--- src/rtl/stepper_move_sequencer.sv ---
`default_nettype none
// ============================================================================
// Module   : stepper_move_sequencer
// Brief    : Two-axis step/dir pulse sequencer serving a move request; the
//            MOTOR_CLAMP_EN macro saturates each |steps| to MAX_STEPS.
// Revision : 1.0 - initial release
// ============================================================================
module stepper_move_sequencer #(
  parameter int HALF_PERIOD = 50000,
  parameter int DIR_SETUP   = 100,
  parameter int MAX_STEPS   = 400
) (
  input  logic        clk,
  input  logic        reset,
  input  logic        motor_driver,
  input  logic [15:0] x_steps,
  input  logic [15:0] y_steps,
  output logic        x_step,
  output logic        x_dir,
  output logic        y_step,
  output logic        y_dir,
  output logic        motor_ready,
  output logic        busy
);

`ifdef MOTOR_CLAMP_EN
  localparam bit CLAMP_EN = 1'b1;
`else
  localparam bit CLAMP_EN = 1'b0;
`endif

  localparam int TMAX = (HALF_PERIOD > DIR_SETUP) ? HALF_PERIOD : DIR_SETUP;
  localparam int TW   = (TMAX > 1) ? $clog2(TMAX + 1) : 1;
  localparam logic [TW-1:0] HP_LOAD = TW'(HALF_PERIOD - 1);
  localparam logic [TW-1:0] DS_LOAD = TW'(DIR_SETUP - 1);
  localparam logic [15:0]   CLAMP_V = 16'(MAX_STEPS);

  typedef enum logic [2:0] {
    S_IDLE  = 3'd0,
    S_LOAD  = 3'd1,
    S_SETUP = 3'd2,
    S_HIGH  = 3'd3,
    S_LOW   = 3'd4,
    S_DONE  = 3'd5
  } state_t;

  state_t        state_q;
  logic [TW-1:0] timer_q;
  logic [15:0]   x_cnt_q, y_cnt_q;
  logic          x_step_q, y_step_q, x_dir_q, y_dir_q, ready_q, busy_q;

  logic [15:0]   x_mag_d, y_mag_d, x_dec_d, y_dec_d;
  logic          timer_done_d;

  // Two's-complement magnitude; -32768 maps to 32768 in the unsigned result.
  function automatic logic [15:0] magnitude(input logic [15:0] v);
    logic [15:0] m;
    m = v[15] ? (~v + 16'd1) : v;
    if (CLAMP_EN && (m > CLAMP_V)) m = CLAMP_V;
    return m;
  endfunction

  always_comb begin
    x_mag_d      = magnitude(x_steps);
    y_mag_d      = magnitude(y_steps);
    x_dec_d      = (x_cnt_q != 16'd0) ? (x_cnt_q - 16'd1) : 16'd0;
    y_dec_d      = (y_cnt_q != 16'd0) ? (y_cnt_q - 16'd1) : 16'd0;
    timer_done_d = (timer_q == '0);
  end

  // Outputs are registered alongside each state transition so they change
  // exactly on state entry.
  always_ff @(posedge clk) begin
    if (reset) begin
      state_q  <= S_IDLE;
      timer_q  <= '0;
      x_cnt_q  <= 16'd0;
      y_cnt_q  <= 16'd0;
      x_step_q <= 1'b0;
      y_step_q <= 1'b0;
      x_dir_q  <= 1'b0;
      y_dir_q  <= 1'b0;
      ready_q  <= 1'b0;
      busy_q   <= 1'b0;
    end else begin
      case (state_q)
        S_IDLE: begin
          if (motor_driver) begin
            state_q <= S_LOAD;
            busy_q  <= 1'b1;
          end
        end
        S_LOAD: begin
          x_cnt_q <= x_mag_d;
          y_cnt_q <= y_mag_d;
          x_dir_q <= x_steps[15];
          y_dir_q <= y_steps[15];
          if ((x_mag_d == 16'd0) && (y_mag_d == 16'd0)) begin
            state_q <= S_DONE;
            busy_q  <= 1'b0;
            ready_q <= 1'b1;
          end else begin
            state_q <= S_SETUP;
            timer_q <= DS_LOAD;
          end
        end
        S_SETUP: begin
          if (timer_done_d) begin
            state_q  <= S_HIGH;
            timer_q  <= HP_LOAD;
            x_step_q <= (x_cnt_q != 16'd0);
            y_step_q <= (y_cnt_q != 16'd0);
          end else begin
            timer_q <= timer_q - TW'(1);
          end
        end
        S_HIGH: begin
          if (timer_done_d) begin
            state_q  <= S_LOW;
            timer_q  <= HP_LOAD;
            x_step_q <= 1'b0;
            y_step_q <= 1'b0;
          end else begin
            timer_q <= timer_q - TW'(1);
          end
        end
        S_LOW: begin
          if (timer_done_d) begin
            x_cnt_q <= x_dec_d;
            y_cnt_q <= y_dec_d;
            if ((x_dec_d == 16'd0) && (y_dec_d == 16'd0)) begin
              state_q <= S_DONE;
              busy_q  <= 1'b0;
              ready_q <= 1'b1;
            end else begin
              state_q  <= S_HIGH;
              timer_q  <= HP_LOAD;
              x_step_q <= (x_dec_d != 16'd0);
              y_step_q <= (y_dec_d != 16'd0);
            end
          end else begin
            timer_q <= timer_q - TW'(1);
          end
        end
        S_DONE: begin
          if (!motor_driver) begin
            state_q <= S_IDLE;
            ready_q <= 1'b0;
          end
        end
        default: begin
          state_q  <= S_IDLE;
          x_step_q <= 1'b0;
          y_step_q <= 1'b0;
          ready_q  <= 1'b0;
          busy_q   <= 1'b0;
        end
      endcase
    end
  end

  assign x_step      = x_step_q;
  assign y_step      = y_step_q;
  assign x_dir       = x_dir_q;
  assign y_dir       = y_dir_q;
  assign motor_ready = ready_q;
  assign busy        = busy_q;

endmodule
`default_nettype wire

--- config.mk ---
export PLATFORM = ihp-sg13g2
export DESIGN_NAME = stepper_move_sequencer
export DESIGN_NICKNAME = d
export VERILOG_FILES = /design/src/rtl/stepper_move_sequencer.sv
export SDC_FILE = /design/constraint.sdc
export NUM_CORES = 1
export LEC_CHECK = 0
export BUFFER_PORTS_ARGS = -buffer_cell sg13g2_buf_2
export CAP_MARGIN = 20
export CORE_MARGIN = 20
export CORE_UTILIZATION = 52
export DETAILED_ROUTE_END_ITERATION = 7
export GPL_ROUTABILITY_DRIVEN = 1
export MAX_ROUTING_LAYER = Metal4
export PLACE_DENSITY = 0.76
export SETUP_SLACK_MARGIN = 0.15
export SYNTH_ARGS = -nofsm -noshare
export SYNTH_HDL_FRONTEND = slang
export SYNTH_SLANG_ARGS = --single-unit
export TNS_END_PERCENT = 50
--- constraint.sdc ---
create_clock -name clk -period 2.6 [get_ports clk]
set_clock_uncertainty 0.05 [all_clocks]
set_input_delay 0.26 -clock clk [delete_from_list [all_inputs] [get_ports clk]]
set_output_delay 0.26 -clock clk [all_outputs]
set_load 0.05 [all_outputs]
==> results of run 1 <==
==> power by group <==
group / total [W] / internal, W / switching [W]
registers: 0.00175 / 0.00157 / 0.000178
logic: 0.00208 / 0.000733 / 0.00135
clock network: 0.000750 / 0.000471 / 0.000278
total: 0.00458 / 0.00277 / 0.00181
==> cells in the final DEF, fill, tap and decap left out, types with 5 or more instances in the layout <==
cell type and n:
inv_1 28, buf_1 39, a221oi_1 9, o21ai_1 93, nand2_1 57, xor2_1 11, a22oi_1 22, nor3_1 34
tiehi 57, nand4_1 5, buf_8 16, dfrbpq_1 57, or4_1 11, or3_1 7, buf_2 41, xnor2_1 18
nor2_1 58, nand3_1 19, a21o_1 6, a21oi_1 51, and2_1 13, or2_1 14, nor4_1 15, nand2b_1 15
==> through the flow <==
step,hold slack [ns],instance area (um2),utilization,setup slack (ns)
finish,0.07308,9090,0.6045,0.2925
global route,0.05146,9090,0.6045,0.1785
CTS,0.05587,9090,0.6045,0.3358
detailed placement,0.2422,8660,0.5759,0.3405
global placement,0.2405,8660,0.5759,0.4794
floorplan,0.2229,8484,-,0.7624
==> sequential cells by signal, indices dropped and copies added (netlist names) <==
register     flops
x_dir            1
motor_ready      1
x_step           1
state_q          3
y_step           1
busy             1
timer_q         16
x_cnt_q         16
y_cnt_q         16
y_dir            1
==> routing by layer <==
layer | part of all wire | up-vias
Metal1 | - | 2352
Metal2 | 0.52 | 2119
Metal3 | 0.43 | 175
Metal4 | 0.051 | 0
Metal5 | 0 | -
==> final cells by class <==
class                           count  area share
Timing Repair Buffer               80     0.07206
Inverter                           21     0.01257
Sequential cell                    57      0.3072
Multi-Input combinational cell    481      0.5154
Tie cell                           57     0.04551
Clock buffer                       17     0.04311
Clock inverter                      7    0.004192
==> worst max-delay path, delay by kind of cell (launching register included) <==
| family | cells | cell delay [ns] |
|---|---|---|
| buffers and inverters | 1 | 0.17 |
| AOI/OAI and AO/OA | 2 | 0.47 |
| and+or+nand+nor | 5 | 1.27 |
| DFF | 1 | 0.23 |
==> cells by family after synthesis <==
| family | Yosys count | share of synthesized area |
|---|---|---|
| multiplexers | 4 | 0.008986 |
| other | 1 | 0.0008986 |
| XOR/XNOR | 29 | 0.05212 |
| AO/OA/AOI/OAI | 181 | 0.2169 |
| flip-flops | 57 | 0.3457 |
| AND/OR/NAND/NOR | 267 | 0.3019 |
| buffers and inverters | 72 | 0.07346 |
==> worst max path at each step <==
stage                          start           to  cells past startpoint
after floorplan           y_cnt_q[0]   timer_q[5]                     11
after global placement    y_cnt_q[0]  timer_q[14]                      8
after detailed placement  y_cnt_q[0]  timer_q[14]                      8
after CTS                 y_cnt_q[0]  timer_q[14]                      8
after global routing      y_cnt_q[1]   timer_q[8]                      8
final                     y_cnt_q[0]   timer_q[8]                      8
==> metrics, run 1 <==
min-delay worst type=in -> reg; failing checks=max-fanout violations; total grt overflow=0; Metal3 GRT Util=0.1352; wire per inst=around 24 um; Tot Pwr=0.004582 W; WL Metal4=approximately 900 um; WL Metal2=between 8000 and 9000 um; top cells by count, synth=o21ai_1 (93), nor2_1 (58), dfrbpq_1 (57), nand2_1 (57), a21oi_1 (51); Synth cell types=34; most frequent cell after synthesis=o21ai_1; CTS tree=built; P_leak=407.7 nW; CP arrival=between 2 and 2.5 ns; Ports=around 40; Syn Area/Cell=between 10 and 15 um2; critical path's largest stage delay=about 0.37 ns; PortBufs=40; DRT Wirelength=between 15,000 and 20,000 um; CP max FO=7; yosys warns=1; worst-skew pair later-pin latency=0.33 ns; hold path depth=2; Metal4 usage=0.002549; first-pass GRT wire length=27,820 um; worst vdd ir=0.007856 V; FF+latch count, synth=57; post-CTS setup buffer count=0; Antenna Nets Post-Route=0; clock sink count=57; Metal3 wire length=between 7000 and 8000 um; Root Driver=buf_4; core box area=0.01504 mm2; RR Startpoint=y_cnt_q[0]; clock-pin transition on the worst setup and hold timing paths=0.03 ns; Worst Reg2Reg Path Length in Cells=8; Hold Path End=timer_q[9]; largest net degree at the start of global routing=17; DRT Pass-1 Iters=4; crit path kind=reg -> reg; die height=164.6 um; final max-slew violation count=0; CTS resizes=0; Fillers=854; pwr dens=504.0 mW/mm2; slew margin rel.=0.8071; RSZ-0062 raised after global routing=no; post-synth top area share=0.3457; DR iter-0 viols=370; Metal2 Usage GRT=0.2302; dominant cell type by area after synthesis=dfrbpq_1; reg2reg end=timer_q[8]; Vias/cell=between 6 and 7; DR vias=4,646; period utilization=0.8875; Most used DFF post-synth=dfrbpq_1; Multi-input gate area=0.004685 mm2; CP Launch Type=flip-flop; Worst Tran Pin Value=roughly 0.48 ns; Placer Congestion=slightly above 0.6; maximum clock frequency=433.4 MHz; register area share after synthesis=0.3457; synthesized instance count=611; Synth Cell Area=0.008078 mm2; max cap viols=0; max-fanout violation count=1; final count of hold timing violations=0; DP Wirelength=13,380 um; vias in the first global route=4,566; Reg2Reg Setup Slack=0.29 ns; slowest cell on the critical path=a221oi_1; share of cells above drive strength 1=0.09306; Num CTS Buffers=17; Most Used Layer, Global Route=Metal2; Setup crit end kind=flip-flop; outcome=finished with violations; Initial Util=0.5372; Row Count=32; die area=0.02710 mm2; setup tns final=0 ns; WP data required=approximately 2.8 ns; Placed Cells incl. Taps=about 700; antenna violations before repair=0; CTS Buffer Depth=2; Layout area overhead=12.53%; largest cells by area after synthesis=dfrbpq_1 (35%), o21ai_1 (10%), a21oi_1 (5.7%); Non-Filler Instances=720; cts hold-fix bufs=0; GR Util All Layers=0.1238; TAP cells=0; number of diodes=0; Final min period=around 2.3 ns; CTS H-Tree Depth=4; final setup vio count=0; final net count=750; Seq. cell area=0.002792 mm2; die width=164.6 um; critical hold path startpoint=reset; DRC Markers=0; worst-path cell chain=or4_1 -> nor4_2 -> nand2_1 -> a221oi_1 -> and4_1 -> buf_1 -> nor3_1 -> o21ai_1
Note: power is estimated with default switching activity, not from simulation.
==> inputs of run 2 (changes only) <==
--- a/config.mk
+++ b/config.mk
@@ -12,7 +12,7 @@
 export DETAILED_ROUTE_END_ITERATION = 7
 export GPL_ROUTABILITY_DRIVEN = 1
 export MAX_ROUTING_LAYER = Metal4
-export PLACE_DENSITY = 0.76
+export PLACE_DENSITY = 0.68
 export SETUP_SLACK_MARGIN = 0.15
 export SYNTH_ARGS = -nofsm -noshare
 export SYNTH_HDL_FRONTEND = slang
==> metrics, run 2 (synthesis results as in run 1) <==
Ports=41 (unchanged); die height=164.6 um (unchanged); cts hold-fix bufs=0 (unchanged); Num CTS Buffers=17 (unchanged); CP Launch Type=flip-flop (unchanged); Layout area overhead=12.71% (was 12.53%); Design Area, Final=0.009105 mm2 (was 0.009090 mm2); WP data required=2.75 ns (about the same); critical hold path startpoint=reset (unchanged); Worst Tran Pin Value=0.4700 ns (was 0.4836 ns); commonest non-fill, non-tap cell in the layout=o21ai_1 (unchanged); largest net degree at the start of global routing=17 (unchanged); share of cells above drive strength 1=0.09280 (was 0.09306); die width=164.6 um (unchanged); crit path launch=y_cnt_q[0] (unchanged); DP Wirelength=13,740 um (was 13,380 um); P_leak=404.0 nW (was 407.7 nW); final core occ=0.6055 (was 0.6045); Placement Cell Area=0.008675 mm2 (was 0.008660 mm2); Worst Reg2Reg Path Length in Cells=8 (unchanged); slew margin rel.=0.8125 (was 0.8071); outcome=finished with violations (unchanged); DR vias=4,714 (was 4,646); GR Util All Layers=0.1240 (was 0.1238); RSZ-0062 raised after global routing=no (unchanged); worst vdd ir=0.008587 V (was 0.007856 V); Antenna Nets Post-Route=0 (unchanged); die area=0.02710 mm2 (unchanged); Root Driver=buf_4 (unchanged); commonest non-fill, non-tap cells in the layout=o21ai_1 (93), nor2_1 (58), nand2_1 (57), dfrbpq_1 (57), tiehi (57) (unchanged); Row Count=32 (unchanged); Vias/cell=6.529 (was 6.453); Final min period=2.254 ns (was 2.308 ns); CP arrival=2.41 ns (was 2.46 ns); TAP cells=0 (unchanged); wire per inst=24.06 um (was 23.96 um); setup tns final=0 ns (unchanged); final max-slew violation count=0 (unchanged); DR iter-0 viols=341 (was 370); DRT Wirelength=17,370 um (was 17,250 um); vias in the first global route=4,648 (was 4,566); final setup vio count=0 (unchanged); first-pass GRT wire length=28,290 um (was 27,820 um); CTS H-Tree Depth=4 (unchanged); failing checks=max-fanout violations (unchanged); maximum clock frequency=443.6 MHz (was 433.4 MHz); max-fanout violation count=1 (unchanged); CTS resizes=0 (unchanged); clock sink count=57 (unchanged); CP max FO=7 (unchanged); PortBufs=40 (unchanged); Setup crit end kind=flip-flop (unchanged); hold path depth=2 (unchanged); worst-skew pair later-pin latency=0.33 ns (about the same); final net count=752 (was 750); crit path kind=reg -> reg (unchanged); final count of hold timing violations=0 (unchanged); period utilization=0.8670 (was 0.8875); Placer Congestion=0.6119 (was 0.6117); core box area=0.01504 mm2 (unchanged); CTS tree=built (unchanged); min-delay worst type=in -> reg (unchanged); CTS Buffer Depth=2 (unchanged); RR Startpoint=y_cnt_q[0] (unchanged); Top Registers=timer_q: 16 flops, x_cnt_q: 16 flops, y_cnt_q: 16 flops (unchanged); post-CTS setup buffer count=0 (unchanged); DRC Markers=0 (unchanged); total grt overflow=0 (unchanged); DRT Pass-1 Iters=4 (unchanged); antenna violations before repair=0 (unchanged); pwr dens=500.6 mW/mm2 (was 504.0 mW/mm2); max cap viols=0 (unchanged); clock-pin transition on the worst setup and hold timing paths=0.03 ns (about the same); number of diodes=0 (unchanged); Initial Util=0.5372 (unchanged)
## run 2: cell count changes in the layout (fill, tap and decap cells not counted), sizes merged
cell	delta
buf	+2
## run 2: report_power, final
group	internal [W]	total [W]	switching (W)
Combinational	0.000735	0.00206	0.00132
Sequential	0.00157	0.00175	0.000180
Clock	0.000471	0.000751	0.000280
Total	0.00277	0.00456	0.00178
## run 2: critical path, stage by stage, from the launching register on
cell and delay, ns:
dfrbpq_1 0.23, or4_1 0.31, nor4_2 0.31, nand2_2 0.16, a221oi_1 0.35, nand4_1 0.37, buf_1 0.19, a21oi_1 0.09
nor3_1 0.05
## run 2: layer usage
metal,vias to the layer above,track usage,routed length (um)
Metal1,2360,-,-
Metal2,2196,0.2204,8619
Metal3,158,0.1445,8046
Metal4,0,0.001189,703
Metal5,-,-,0
## run 2: cell type report
class	count	area (um2)
clock buffer	17	391.9
clock inverter	7	38.10
fill	865	5933
inverter	21	114.3
multi-input combinational	481	4685
sequential	57	2792
tie	57	413.7
timing repair buffer	82	669.5
## run 2: stage by stage
step / power (W) / setup slack, ns / cells / hold WS [ns]
6_report: 0.004558 / 0.3458 / 722 / 0.04583
5_1_grt: 0.004862 / 0.1584 / 722 / 0.03581
4_1_cts: 0.004529 / 0.3731 / 722 / 0.03986
3_5_place_dp: 0.003768 / 0.3811 / 698 / 0.2418
3_3_place_gp: 0.003736 / 0.4836 / 698 / 0.2375
2_1_floorplan: 0.003325 / 0.7624 / 667 / 0.2229
## run 2: final timing paths
check / slack [ns] / end
max: 0.35 / timer_q[0]
min: 0.05 / x_dir
max reg2reg: 0.35 / timer_q[0]
min reg2reg: 0.25 / x_dir
==> inputs of run 3 (changes only) <==
--- a/config.mk
+++ b/config.mk
@@ -12,7 +12,7 @@
 export DETAILED_ROUTE_END_ITERATION = 7
 export GPL_ROUTABILITY_DRIVEN = 1
 export MAX_ROUTING_LAYER = Metal4
-export PLACE_DENSITY = 0.68
+export PLACE_DENSITY = 0.7
 export SETUP_SLACK_MARGIN = 0.15
 export SYNTH_ARGS = -nofsm -noshare
 export SYNTH_HDL_FRONTEND = slang
==> constraint.sdc (replaced) <==
create_clock -name clk -period 1.9 [get_ports clk]
set_clock_uncertainty 0.05 [all_clocks]
set_input_delay 0.19 -clock clk [delete_from_list [all_inputs] [get_ports clk]]
set_output_delay 0.19 -clock clk [all_outputs]
set_load 0.05 [all_outputs]
==> metrics, run 3 (synthesis results as in run 1) <==
antenna violations before repair=0 (unchanged); Top Registers=timer_q: 16 flops, x_cnt_q: 16 flops, y_cnt_q: 16 flops (unchanged); vias in the first global route=4,628 (was 4,648); DR iter-0 viols=286 (was 341); final setup vio count=0 (unchanged); CP arrival=1.97 ns (was 2.41 ns); Placer Congestion=0.6221 (was 0.6119); slew margin rel.=0.8651 (was 0.8125); final count of hold timing violations=0 (unchanged); Non-Filler Instances=781 (was 722); max-fanout violation count=1 (unchanged); CP max FO=5 (was 7); Placed Cells incl. Taps=734 (was 698); number of diodes=0 (unchanged); commonest non-fill, non-tap cell in the layout=o21ai_1 (unchanged); Ports=41 (unchanged); die height=164.6 um (unchanged); Vias/cell=6.251 (was 6.529); Row Count=32 (unchanged); Tot Pwr=0.006684 W (was 0.004558 W); period utilization=0.9614 (was 0.8670); P_leak=379.3 nW (was 404.0 nW); wire per inst=23.21 um (was 24.06 um); PnR worst setup slack=0.07330 ns (was 0.3458 ns); DRT Pass-1 Iters=4 (unchanged); final net count=811 (was 752); final max-slew violation count=0 (unchanged); largest net degree at the start of global routing=17 (unchanged); failing checks=max-fanout violations (unchanged); worst-skew pair later-pin latency=0.33 ns (about the same); DR vias=4,882 (was 4,714); max cap viols=0 (unchanged); pwr dens=691.1 mW/mm2 (was 500.6 mW/mm2); CTS Buffer Depth=2 (unchanged); DRC Markers=0 (unchanged); CTS tree=built (unchanged); share of cells above drive strength 1=0.1127 (was 0.09280); clock-pin transition on the worst setup and hold timing paths=0.03 ns (about the same); Setup crit end kind=flip-flop (unchanged); die width=164.6 um (unchanged); Worst Tran Pin Value=0.3381 ns (was 0.4700 ns); commonest non-fill, non-tap cells in the layout=o21ai_1 (93), buf_1 (85), nor2_1 (58) (was o21ai_1 (93), nor2_1 (58), nand2_1 (57), dfrbpq_1 (57), tiehi (57)); PortBufs=40 (unchanged); WP data required=2.04 ns (was 2.75 ns); total grt overflow=0 (unchanged); final core occ=0.6431 (was 0.6055); CP Launch Type=flip-flop (unchanged); RSZ-0062 raised after global routing=yes (was no); DRT Wirelength=18,130 um (was 17,370 um); crit path kind=reg -> reg (unchanged); clock sink count=57 (unchanged); maximum clock frequency=547.4 MHz (was 443.6 MHz); core box area=0.01504 mm2 (unchanged); min-delay worst type=in -> reg (unchanged); worst vdd ir=0.01401 V (was 0.008587 V); Fillers=827 (was 865); Root Driver=buf_4 (unchanged); TAP cells=0 (unchanged); Antenna Nets Post-Route=0 (unchanged); pre-CTS setup slack=-0.02395 ns (was 0.3811 ns); DP Wirelength=13,970 um (was 13,740 um); Layout area overhead=19.72% (was 12.71%); CTS H-Tree Depth=4 (unchanged); Num CTS Buffers=17 (unchanged); GR Util All Layers=0.1269 (was 0.1240); Final min period=1.827 ns (was 2.254 ns); die area=0.02710 mm2 (unchanged); first-pass GRT wire length=28,650 um (was 28,290 um); outcome=finished with violations (unchanged); Initial Util=0.5372 (unchanged)
run 3: cell types whose count changed in the layout (fill, tap and decap cells not counted):
cell,before,now
buf_1,41,85
buf_2,41,48
buf_8,16,20
buf_4,1,4
nor3_1,34,31
nor3_2,3,6
dfrbpq_1,57,55
dfrbpq_2,0,2
a21o_1,6,5
a21o_2,0,1
and4_1,3,2
and4_2,0,1
dlygate4sd3_1,0,1
run 3: final cells by class:
class / instances / area, um2 / share of cell area
timing repair buffer: 141 / 1207 / 0.1248
clock buffer: 17 / 391.9 / 0.04053
clock inverter: 7 / 38.10 / 0.003940
multi-input combinational: 481 / 4710 / 0.4871
tie: 57 / 413.7 / 0.04278
sequential: 57 / 2796 / 0.2891
inverter: 21 / 114.3 / 0.01182
run 3: worst max-delay path, cell delays in order (launching register included):
cell and delay (ns):
dfrbpq_1 0.18, or4_1 0.22, buf_1 0.12, o21ai_1 0.17
nand2_1 0.09, a221oi_1 0.20, buf_2 0.14, nand4_1 0.16
buf_2 0.16, and4_1 0.10, nor4_2 0.11
run 3: power breakdown:
group          total (W)  switching, W  internal, W
Combinational    0.00329       0.00198      0.00130
Clock            0.00104      0.000399     0.000644
Sequential       0.00235      0.000206      0.00215
Total            0.00668       0.00259      0.00410
run 3: metal layers:
metal   GRT usage  vias to the layer above  routed length, um
Metal5          -                        -                  0
Metal4   0.002039                        0                868
Metal3     0.1453                      189               8051
Metal2     0.2279                     2212               9205
Metal1          -                     2481                  -
run 3: path summary, 6_finish.rpt:
| path | to | cells past startpoint | slack (ns) | from |
|---|---|---|---|---|
| hold / removal | y_cnt_q[0] | 3 | 0.09 | y_steps[0] |
| setup / recovery | timer_q[6] | 10 | 0.07 | y_cnt_q[1] |
| hold reg to reg | x_dir | 2 | 0.26 | x_dir |
| setup reg to reg | timer_q[6] | 10 | 0.07 | y_cnt_q[1] |
run 3: stage by stage:
step	hold WS [ns]	TNS [ns]	instance area, um2
CTS	0.07556	0	9518
global route	0.07502	-0.01336	9671
finish	0.09247	0	9671
floorplan	0.2229	0	8484
detailed placement	0.2469	-0.04742	8998
global placement	0.2371	-0.09167	8998
run 3: what timing repair did:
| action | in CTS | in global routing |
|---|---|---|
| setup endpoints to repair | 18 | 42 |
| hold endpoints to repair | 1 | 0 |
| gates resized for setup | 5 | 11 |
| hold buffers | 1 | 0 |
| pin swaps | 1 | 18 |
| setup buffers | 8 | 14 |
